`config.mk`:
```
export PLATFORM = ihp-sg13g2
export DESIGN_NAME = sap_1_controller_sequencer
export DESIGN_NICKNAME = d
export VERILOG_FILES = /design/src/rtl/sap_1_controller_sequencer.sv
export SDC_FILE = /design/constraint.sdc
export NUM_CORES = 1
export LEC_CHECK = 0
export ABC_AREA = 1
export ABC_CLOCK_PERIOD_IN_PS = 2000
export BUFFER_PORTS_ARGS = -buffer_cell sg13g2_buf_4
export CAP_MARGIN = 30
export CORE_AREA = 20 20 83 86
export CTS_CLUSTER_DIAMETER = 200
export CTS_CLUSTER_SIZE = 5
export DETAILED_ROUTE_END_ITERATION = 6
export DIE_AREA = 0 0 103 106
export GPL_TIMING_DRIVEN = 0
export PLACE_DENSITY = 0.78
export SLEW_MARGIN = 20
export SYNTH_ARGS = -nofsm -noshare
export SYNTH_HDL_FRONTEND = slang
export SYNTH_SLANG_ARGS = --single-unit
```
`constraint.sdc`:
```
create_clock -name ClkN -period 2 [get_ports ClkN]
set_input_delay 0.4 -clock ClkN [delete_from_list [all_inputs] [get_ports ClkN]]
set_output_delay 0.4 -clock ClkN [all_outputs]
set_load 0.05 [all_outputs]
```
`src/rtl/sap_1_controller_sequencer.sv`:
```
// SAP-1 controller-sequencer: six-state ring counter (T1..T6) decoding the IR opcode into the 12-bit control word.
// Latency: CON/T/HltN are registered together, valid clk-to-q after each rising edge; no backpressure, HLT freezes everything until ClrN.
module sap_1_controller_sequencer (
    input  logic        ClkN,
    input  logic        ClrN,
    input  logic [7:4]  opcode,
    output logic [11:0] CON,
    output logic [6:1]  T,
    output logic        HltN
);

    typedef enum logic [2:0] {
        S_IDLE = 3'd0,
        S_T1   = 3'd1,
        S_T2   = 3'd2,
        S_T3   = 3'd3,
        S_T4   = 3'd4,
        S_T5   = 3'd5,
        S_T6   = 3'd6
    } state_t;

    localparam logic [3:0] OP_LDA = 4'b0000;
    localparam logic [3:0] OP_ADD = 4'b0001;
    localparam logic [3:0] OP_SUB = 4'b0010;
    localparam logic [3:0] OP_OUT = 4'b1110;
    localparam logic [3:0] OP_HLT = 4'b1111;

    // {Cp, Ep, LMbar, CEbar, LIbar, EIbar, LAbar, Ea, Su, Eu, LBbar, LObar}
    localparam logic [11:0] CW_NOP     = 12'h3E3;
    localparam logic [11:0] CW_FETCH1  = 12'h5E3;
    localparam logic [11:0] CW_FETCH2  = 12'hBE3;
    localparam logic [11:0] CW_FETCH3  = 12'h263;
    localparam logic [11:0] CW_IR2MAR  = 12'h1A3;
    localparam logic [11:0] CW_RAM2A   = 12'h2C3;
    localparam logic [11:0] CW_RAM2B   = 12'h2E1;
    localparam logic [11:0] CW_ADD2A   = 12'h3C7;
    localparam logic [11:0] CW_SUB2A   = 12'h3CF;
    localparam logic [11:0] CW_A2OUT   = 12'h3F2;

    state_t      state_q, state_d;
    logic [6:1]  t_q, t_d;
    logic [11:0] con_q, con_d;
    logic        hlt_n_q, hlt_n_d;

    function automatic logic [6:1] state_onehot(input state_t s);
        logic [6:1] oh;
        oh = 6'b000000;
        case (s)
            S_T1:    oh = 6'b000001;
            S_T2:    oh = 6'b000010;
            S_T3:    oh = 6'b000100;
            S_T4:    oh = 6'b001000;
            S_T5:    oh = 6'b010000;
            S_T6:    oh = 6'b100000;
            default: oh = 6'b000000;
        endcase
        return oh;
    endfunction

    function automatic logic [11:0] decode(input state_t s, input logic [3:0] op);
        logic [11:0] cw;
        cw = CW_NOP;
        case (s)
            S_T1: cw = CW_FETCH1;
            S_T2: cw = CW_FETCH2;
            S_T3: cw = CW_FETCH3;
            S_T4: begin
                case (op)
                    OP_LDA, OP_ADD, OP_SUB: cw = CW_IR2MAR;
                    OP_OUT:                 cw = CW_A2OUT;
                    default:                cw = CW_NOP;
                endcase
            end
            S_T5: begin
                case (op)
                    OP_LDA:         cw = CW_RAM2A;
                    OP_ADD, OP_SUB: cw = CW_RAM2B;
                    default:        cw = CW_NOP;
                endcase
            end
            S_T6: begin
                case (op)
                    OP_ADD:  cw = CW_ADD2A;
                    OP_SUB:  cw = CW_SUB2A;
                    default: cw = CW_NOP;
                endcase
            end
            default: cw = CW_NOP;
        endcase
        return cw;
    endfunction

    always_comb begin
        state_d = state_q;
        t_d     = t_q;
        con_d   = con_q;
        hlt_n_d = hlt_n_q;
        // Once halted every register holds; only the async clear leaves this.
        if (hlt_n_q) begin
            case (state_q)
                S_IDLE:  state_d = S_T1;
                S_T1:    state_d = S_T2;
                S_T2:    state_d = S_T3;
                S_T3:    state_d = S_T4;
                S_T4:    state_d = S_T5;
                S_T5:    state_d = S_T6;
                S_T6:    state_d = S_T1;
                default: state_d = S_IDLE;
            endcase
            t_d   = state_onehot(state_d);
            con_d = decode(state_d, opcode);
            if (state_d == S_T4 && opcode == OP_HLT) begin
                hlt_n_d = 1'b0;
            end
        end
    end

    always_ff @(posedge ClkN or negedge ClrN) begin
        if (!ClrN) begin
            state_q <= S_IDLE;
            t_q     <= 6'b000000;
            con_q   <= CW_NOP;
            hlt_n_q <= 1'b1;
        end else begin
            state_q <= state_d;
            t_q     <= t_d;
            con_q   <= con_d;
            hlt_n_q <= hlt_n_d;
        end
    end

    assign CON  = con_q;
    assign T    = t_q;
    assign HltN = hlt_n_q;

endmodule

```
* Yosys cells after proc, flatten, opt, wreduce, memory -nomap -nowiden *
Cells that the tools add are included.
Widths: inputs -> output; s select.

storage, ports and cells
  logic and storage cells = 35
  register bits = 22
  output and inout bits = 19

operators by class
  reductions and logical operators = 6
  muxes and demuxes = 9
  eq/ne operators = 16

operator list
  kind                number
  $pmux 12 s6         1
  $pmux 6 s6          1
  $pmux 10 s2         1
  $eq 3x3->1 const B  6
  $pmux 3 s6          1
  $pmux 9 s2          1
  $eq 3x2->1 const B  4
  $pmux 6 s2          1
  $eq 4x4->1 const B  2
  $eq 3x1->1 const B  2
  $eq 4x1->1 const B  1
  $eq 4x2->1 const B  1
  $logic_not 4->1     1
  $reduce_or 2->1     2
  $logic_not 3->1     1
  $mux 3              1
  $reduce_or 3->1     1
  $mux 1              2
  $logic_and 1x1->1   1

* Depth between registers and ports, before layout *
Gate-level depths: netlist of the first run.

  word-level depth = 8
  mapped depth = 6
  gate-level depth less buffers = 6

* Worst setup path after synthesis of the first run *
Ideal clock, no wire load.

  path kind = flip-flop to output port
  start = register t_q (netlist bit T[2])
  end = output T[2] in the netlist's numbering
  cell stages (with the launch flop) = 2
  setup slack = 1.042 ns
  data arrival time = 0.558 ns
  path buffers = 1
  cells stage by stage = dfrbpq_1 buf_1

RTL lines
  item                    line  text
  from (decl)             41    logic [6:1] t_q, t_d;
  from (signal assigned)  126   t_q <= t_d;
  to (decl)               8     output logic [6:1] T,

No word-level cell between the ends.

* Worst setup path after layout of the first run *
  start = register hlt_n_q, in the netlist HltN
  end = output HltN

RTL lines
  item                    line  text
  from (decl)             43    logic hlt_n_q, hlt_n_d;
  from (signal assigned)  128   hlt_n_q <= hlt_n_d;
  to (decl)               9     output logic HltN

No word-level cell between the ends.

==> results.yml, run 1 <==
synthesis:
  syn-instance-count: 108
  post_synth.cell_area_avg_sq_um: 15.8
  yosys-top-cells-count: "34 x nand2_1, 20 x dfrbpq_1, 16 x inv_1"
  synth_area_leaders: "dfrbpq_1 58%, nand2_1 14%, inv_1 5.1%, nor2_1 3.8%, o21ai_1 3.7%"
  synth-seq-cells: 20
  ys_types: 18
  yosysWarnings: 1
  seq_area_frac_synth_pct: 57.5
  syn-cell-area_sq_mm: 0.00170
  synth_nets: 114
  synth_largest_area_cell: "dfrbpq_1"
  synth_most_common_cell: "nand2_1"
  yosys_most_used_dff: "dfrbpq_1"
  synth_top_area_share_pct: 57.5
die:
  nWellTaps: 0
  dieArea_sq_mm: 0.0109
  row_count: 16
  io_pins: 25
  start_util_pct: 45.1
  die_w_microns: 103
  fp.coreArea_sq_mm: 0.00377
  fp.dieH_microns: 106
layout:
  drive_above_1_share_pct: 24.6
  nNetsFinal: 150
  utilization_pct: 56.5
  syn_to_final_growth_pct: 25.2
  diodes: 0
critical_path:
  slowest_delay_ns: 0.23
  cpLargestDelayFamily: "buffers and inverters"
  required_ns: 1.60
  start_kind: "flip-flop"
  crit_buf_inv: 4
  critPathMaxFanout: 8
  critPathArrivalTime_ns: 0.89
  cp-end-kind: "output port"
  worstSetupPathType: "flip-flop to output port"
  path_cells: "buf_16 > buf_1 > inv_8 > buf_4"
  critical_path.slowest_cell: "dfrbpq_1"
clock_tree:
  cts-resized-gates: 0
  clk_path_buf_depth: 2
  cts_buffers: 5
  ctsRootBufferMaster: "buf_2"
  cts_tree: "done"
  cts_setup_buffers: 0
  clk_pin_slew_ns: 0.06
  cts_hold_buf: 0
  clk_latency_ns: 0.19
  cts.sinks: 20
  htreeDepth: 2
global_route:
  grt_pass1_vias: 781
  grt_pass1_wl_microns: 4890
  grt_max_degree: 9
  grt_util_all_layers_pct: 4.33
  antenna_found_initial: 0
  gr-total-overflow: 0
status:
  outcome: "complete, no violations"
pwr:
  max-vdd-ir-drop_mv: 2.46
  p_leak_nw: 115
  power.total_mw: 1.46
  p_per_area_mw_per_mm2: 686
timing:
  slew_violations: 0
  setup_viol: 0
  period_share_pct: 64.3
  fin_setup_tns_ns: 0
  clock.fmax_mhz: 777
  min_period_ns: 1.29
  worst_pin_slew_ns: 0.235
  drv_fanout: 0
  finClkSkew_ns: 0.00304
  max_slew_margin_pct: 90.6
  hold_ws_ns: 0.299
  finalHoldViolations: 0
  rsz0062_at_grt: "false"
placement:
  port_buffers: 24
  dp_hpwl_microns: 2500
  gp_congestion: 0.513
routing:
  vias_per_cell: 5.29
  remaining_drc_errors: 0
  vias: 751
  wl_microns: 3020
  drt_iter0_markers: 46
  ant_nets: 0
  wl_per_cell_microns: 21.3
  dr.pass1.iters: 4
run:
  maxCapViolations: 0
min_path:
  min_path_type: "flip-flop to flip-flop"
-- kinds of logic after synthesis --
logic type / share of synthesized area (%)
compound gates: 5.75
xor+xnor: 1.70
buf+inv: 10.5
flops: 57.5
simple gates: 24.5
-- report_power, final --
group / switching (mW) / internal [mW] / total (mW)
combinational: 0.348 / 0.219 / 0.567
clock: 0.0796 / 0.0497 / 0.129
sequential: 0.0588 / 0.708 / 0.766
total: 0.487 / 0.976 / 1.46
-- registers in the layout, indices dropped and copies added, names as in the netlist --
signal	flops
CON	10
HltN	1
state_q	3
T	6
-- routing by layer --
| layer | vias up | share of wire (%) | GRT usage (%) | routed length (microns) |
|---|---|---|---|---|
| Metal1 | 408 | - | - | - |
| Metal2 | 337 | 56 | 11.3 | 1680 |
| Metal3 | 6 | 44 | 6.68 | 1320 |
| Metal4 | 0 | 0.76 | 0 | 23 |
| Metal5 | - | 0 | 0 | 0 |
-- worst reg2reg max path: stages, from the launching register on --
cell and delay (ns):
dfrbpq_1 0.23, buf_16 0.09, buf_1 0.21, buf_1 0.15
buf_1 0.17, nand2_1 0.09, o21ai_1 0.05
-- cell type report --
class	instances	area, sq um
Multi-Input combinational cell	66	544
Fill cell	216	1640
Buffer	4	67.1
Inverter	18	112
Timing Repair Buffer	29	385
Clock buffer	5	45.4
Sequential cell	20	980
-- cell usage in the layout (no fill, tap or decap), drive strengths merged --
master / count
xnor2: 2
a21oi: 1
buf: 38
nor2b: 2
dfrbpq: 20
o21ai: 7
inv: 18
nor3: 1
nor2: 11
nand2b: 1
nand2: 35
a21o: 2
nand3: 4
-- through the flow --
stage | worst slack (ns) | cells | area, sq um
floorplan | 1.04 | 108 | 1700
global placement | 1.01 | 132 | 2050
detailed placement | 0.896 | 137 | 2090
CTS | 0.692 | 142 | 2130
global route | 0.647 | 142 | 2130
finish | 0.714 | 142 | 2130
-- path summary, 6_finish.rpt --
kind / endpoint / cells after the start / start / slack (ns)
worst min register to register: CON[1] / 2 / CON[1] / 0.30
worst min-delay path: CON[1] / 2 / CON[1] / 0.30
worst max-delay path: HltN / 4 / HltN / 0.71
worst max register to register: T[6] / 6 / HltN / 0.88
max in group asynchronous: T[6] / 3 / ClrN / 1.13
min in group asynchronous: state_q[0] / 2 / ClrN / 0.57
No activity file was read; power rests on OpenSTA's default activity.
==> inputs of run 2 (changes only) <==
ABC_AREA = 0   (was 1)
ABC_CLOCK_PERIOD_IN_PS = 1000   (was 2000)
PLACE_DENSITY = 0.8   (was 0.78)
clock period = 1 ns   (was 2 ns; I/O delays follow)
==> run 2 against run 1 <==
Effect of this change: clock skew increased by 0.0037 ns; sequential power increased by 110%; setup slack got worse by 0.64 ns; synthesized area decreased by 1.1%; utilization increased by 1.5 points; final area increased by 2.7%; via count increased by 3.1%; sequential cell count unchanged; sequential share of layout area decreased by 1.1 points; final cell count decreased by 7.7%; first-iteration DRC count decreased by 17%; critical path depth decreased by 1; largest cell class unchanged; highest routed layer unchanged.
==> results.yml, run 2 <==
status:
  outcome: "complete, no violations"
routing:
  wl_microns: 3380
  vias: 774
  ant_nets: 0
  vias_per_cell: 5.91
  wl_per_cell_microns: 25.8
  remaining_drc_errors: 0
  drt_iter0_markers: 38
  dr.pass1.iters: 4
placement:
  dp_hpwl_microns: 2540
  post-place-ws_ns: -0.150
  placedInstanceArea_sq_mm: 0.00208
  gp_congestion: 0.529
  port_buffers: 24
  dpl.cell_count: 124
timing:
  worst_pin_slew_ns: 0.228
  drv_fanout: 0
  min_period_ns: 0.926
  fin_ws_ns: 0.0742
  finClkSkew_ns: 0.00675
  period_share_pct: 92.6
  fin_setup_tns_ns: 0
  slew_violations: 0
  max_slew_margin_pct: 90.9
  hold_ws_ns: 0.223
  clock.fmax_mhz: 1080
  setup_viol: 0
  finalHoldViolations: 0
  rsz0062_at_grt: "false"
synthesis:
  yosys_most_used_dff: "dfrbpq_1"
  synth_largest_area_cell: "dfrbpq_1"
  syn-cell-area_sq_mm: 0.00169
  yosysWarnings: 1
  synth_top_area_share_pct: 58.1
  syn-instance-count: 93
  seq_area_frac_synth_pct: 58.1
  ys_types: 24
  synth_most_common_cell: "dfrbpq_1"
  post_synth.cell_area_avg_sq_um: 18.1
  synth_nets: 99
  synth-seq-cells: 20
  yosys-top-cells-count: "20 x dfrbpq_1, 11 x o21ai_1, 9 x inv_1"
  synth_area_leaders: "dfrbpq_1 58%, a21o_1 6.0%, o21ai_1 5.9%, nand2_1 3.0%, inv_1 2.9%"
global_route:
  use_metal3_pct: 7.14
  globalRoutemetal2Util_pct: 12.3
  gr-total-overflow: 0
  grt_util_all_layers_pct: 4.66
  grt_pass1_wl_microns: 5420
  antenna_found_initial: 0
  busiest_layer: "Metal2"
  grt_pass1_vias: 842
  grt_max_degree: 9
  grt_use_metal4_pct: 0
die:
  dieArea_sq_mm: 0.0109
  fp.coreArea_sq_mm: 0.00377
  io_pins: 25
  die_w_microns: 103
  nWellTaps: 0
  row_count: 16
  start_util_pct: 44.7
  fp.dieH_microns: 106
layout:
  fin_area_sq_mm: 0.00219
  nNetsFinal: 139
  diodes: 0
  largest_reg_flops: 10
  layout_common_cells: "26 x buf_4, 18 x dfrbpq_1, 11 x o21ai_1, 10 x buf_2, 9 x inv_1"
  fin_cells: 131
  drive_above_1_share_pct: 32.1
  utilization_pct: 58.1
  nFillCells: 210
  syn_to_final_growth_pct: 30.0
  final_common_cell: "buf_4"
clock_tree:
  cts_tree: "done"
  ctsRootBufferMaster: "buf_2"
  clk_latency_ns: 0.19
  clk_path_buf_depth: 2
  htreeDepth: 2
  clk_pin_slew_ns: 0.06
  cts_buffers: 5
  cts.sinks: 20
  cts_hold_buf: 0
critical_path:
  start_kind: "flip-flop"
  required_ns: 1.07
  cp-end-kind: "flip-flop"
  critPathArrivalTime_ns: 0.99
  critPathMaxFanout: 8
  worstSetupPathType: "flip-flop to flip-flop"
pwr:
  p_leak_nw: 111
  max-vdd-ir-drop_mv: 5.70
  p_per_area_mw_per_mm2: 1480
  power.total_mw: 3.25
min_path:
  min_path_type: "input pin to flip-flop"
run:
  maxCapViolations: 0
[run 2: final timing paths]
kind / cells past startpoint / to / from / slack [ns]
worst max-delay path: 3 / CON[3] / state_q[2] / 0.07
worst min-delay path: 2 / HltN / opcode[4] / 0.22
worst max register to register: 3 / CON[3] / state_q[2] / 0.07
worst min register to register: 2 / CON[1] / CON[1] / 0.29
max in group asynchronous: 3 / T[1] / ClrN / 0.34
min in group asynchronous: 2 / state_q[2] / ClrN / 0.36
[run 2: where the power goes]
part           switching (mW)  internal [mW]
Combinational           0.816          0.593
Sequential              0.126           1.46
Clock                   0.164         0.0995
[run 2: logic make-up after synthesis]
| kind of cell | after synthesis | synth area share, % |
|---|---|---|
| flip-flops | 20 | 58.1 |
| XOR/XNOR | 3 | 2.58 |
| buffers and inverters | 15 | 6.57 |
| AO/OA/AOI/OAI | 23 | 14.4 |
| AND/OR/NAND/NOR | 32 | 18.3 |
[run 2: final cells by class]
type / count / area, sq um / share of cell area, %
Sequential cell: 20 / 983 / 44.9
Buffer: 5 / 39.9 / 1.82
Multi-Input combinational cell: 58 / 595 / 27.2
Clock buffer: 5 / 45.4 / 2.07
Timing Repair Buffer: 34 / 479 / 21.9
Inverter: 9 / 49.0 / 2.24
[run 2: critical path: stages (launching register included)]
cell and delay (ns):
dfrbpq_1 0.28, nor2b_1 0.25, nand4_1 0.16, o21ai_1 0.11
[run 2: repair_timing]
item / CTS / global route
setup buffers: 3 / 0
setup endpoints to repair: 16 / 13
resized for setup: 4 / 10
pin swaps: 2 / 3
[run 2: routing by layer]
layer,vias up,wire [microns]
Metal5,-,0
Metal4,0,41
Metal3,8,1520
Metal2,363,1820
Metal1,403,-
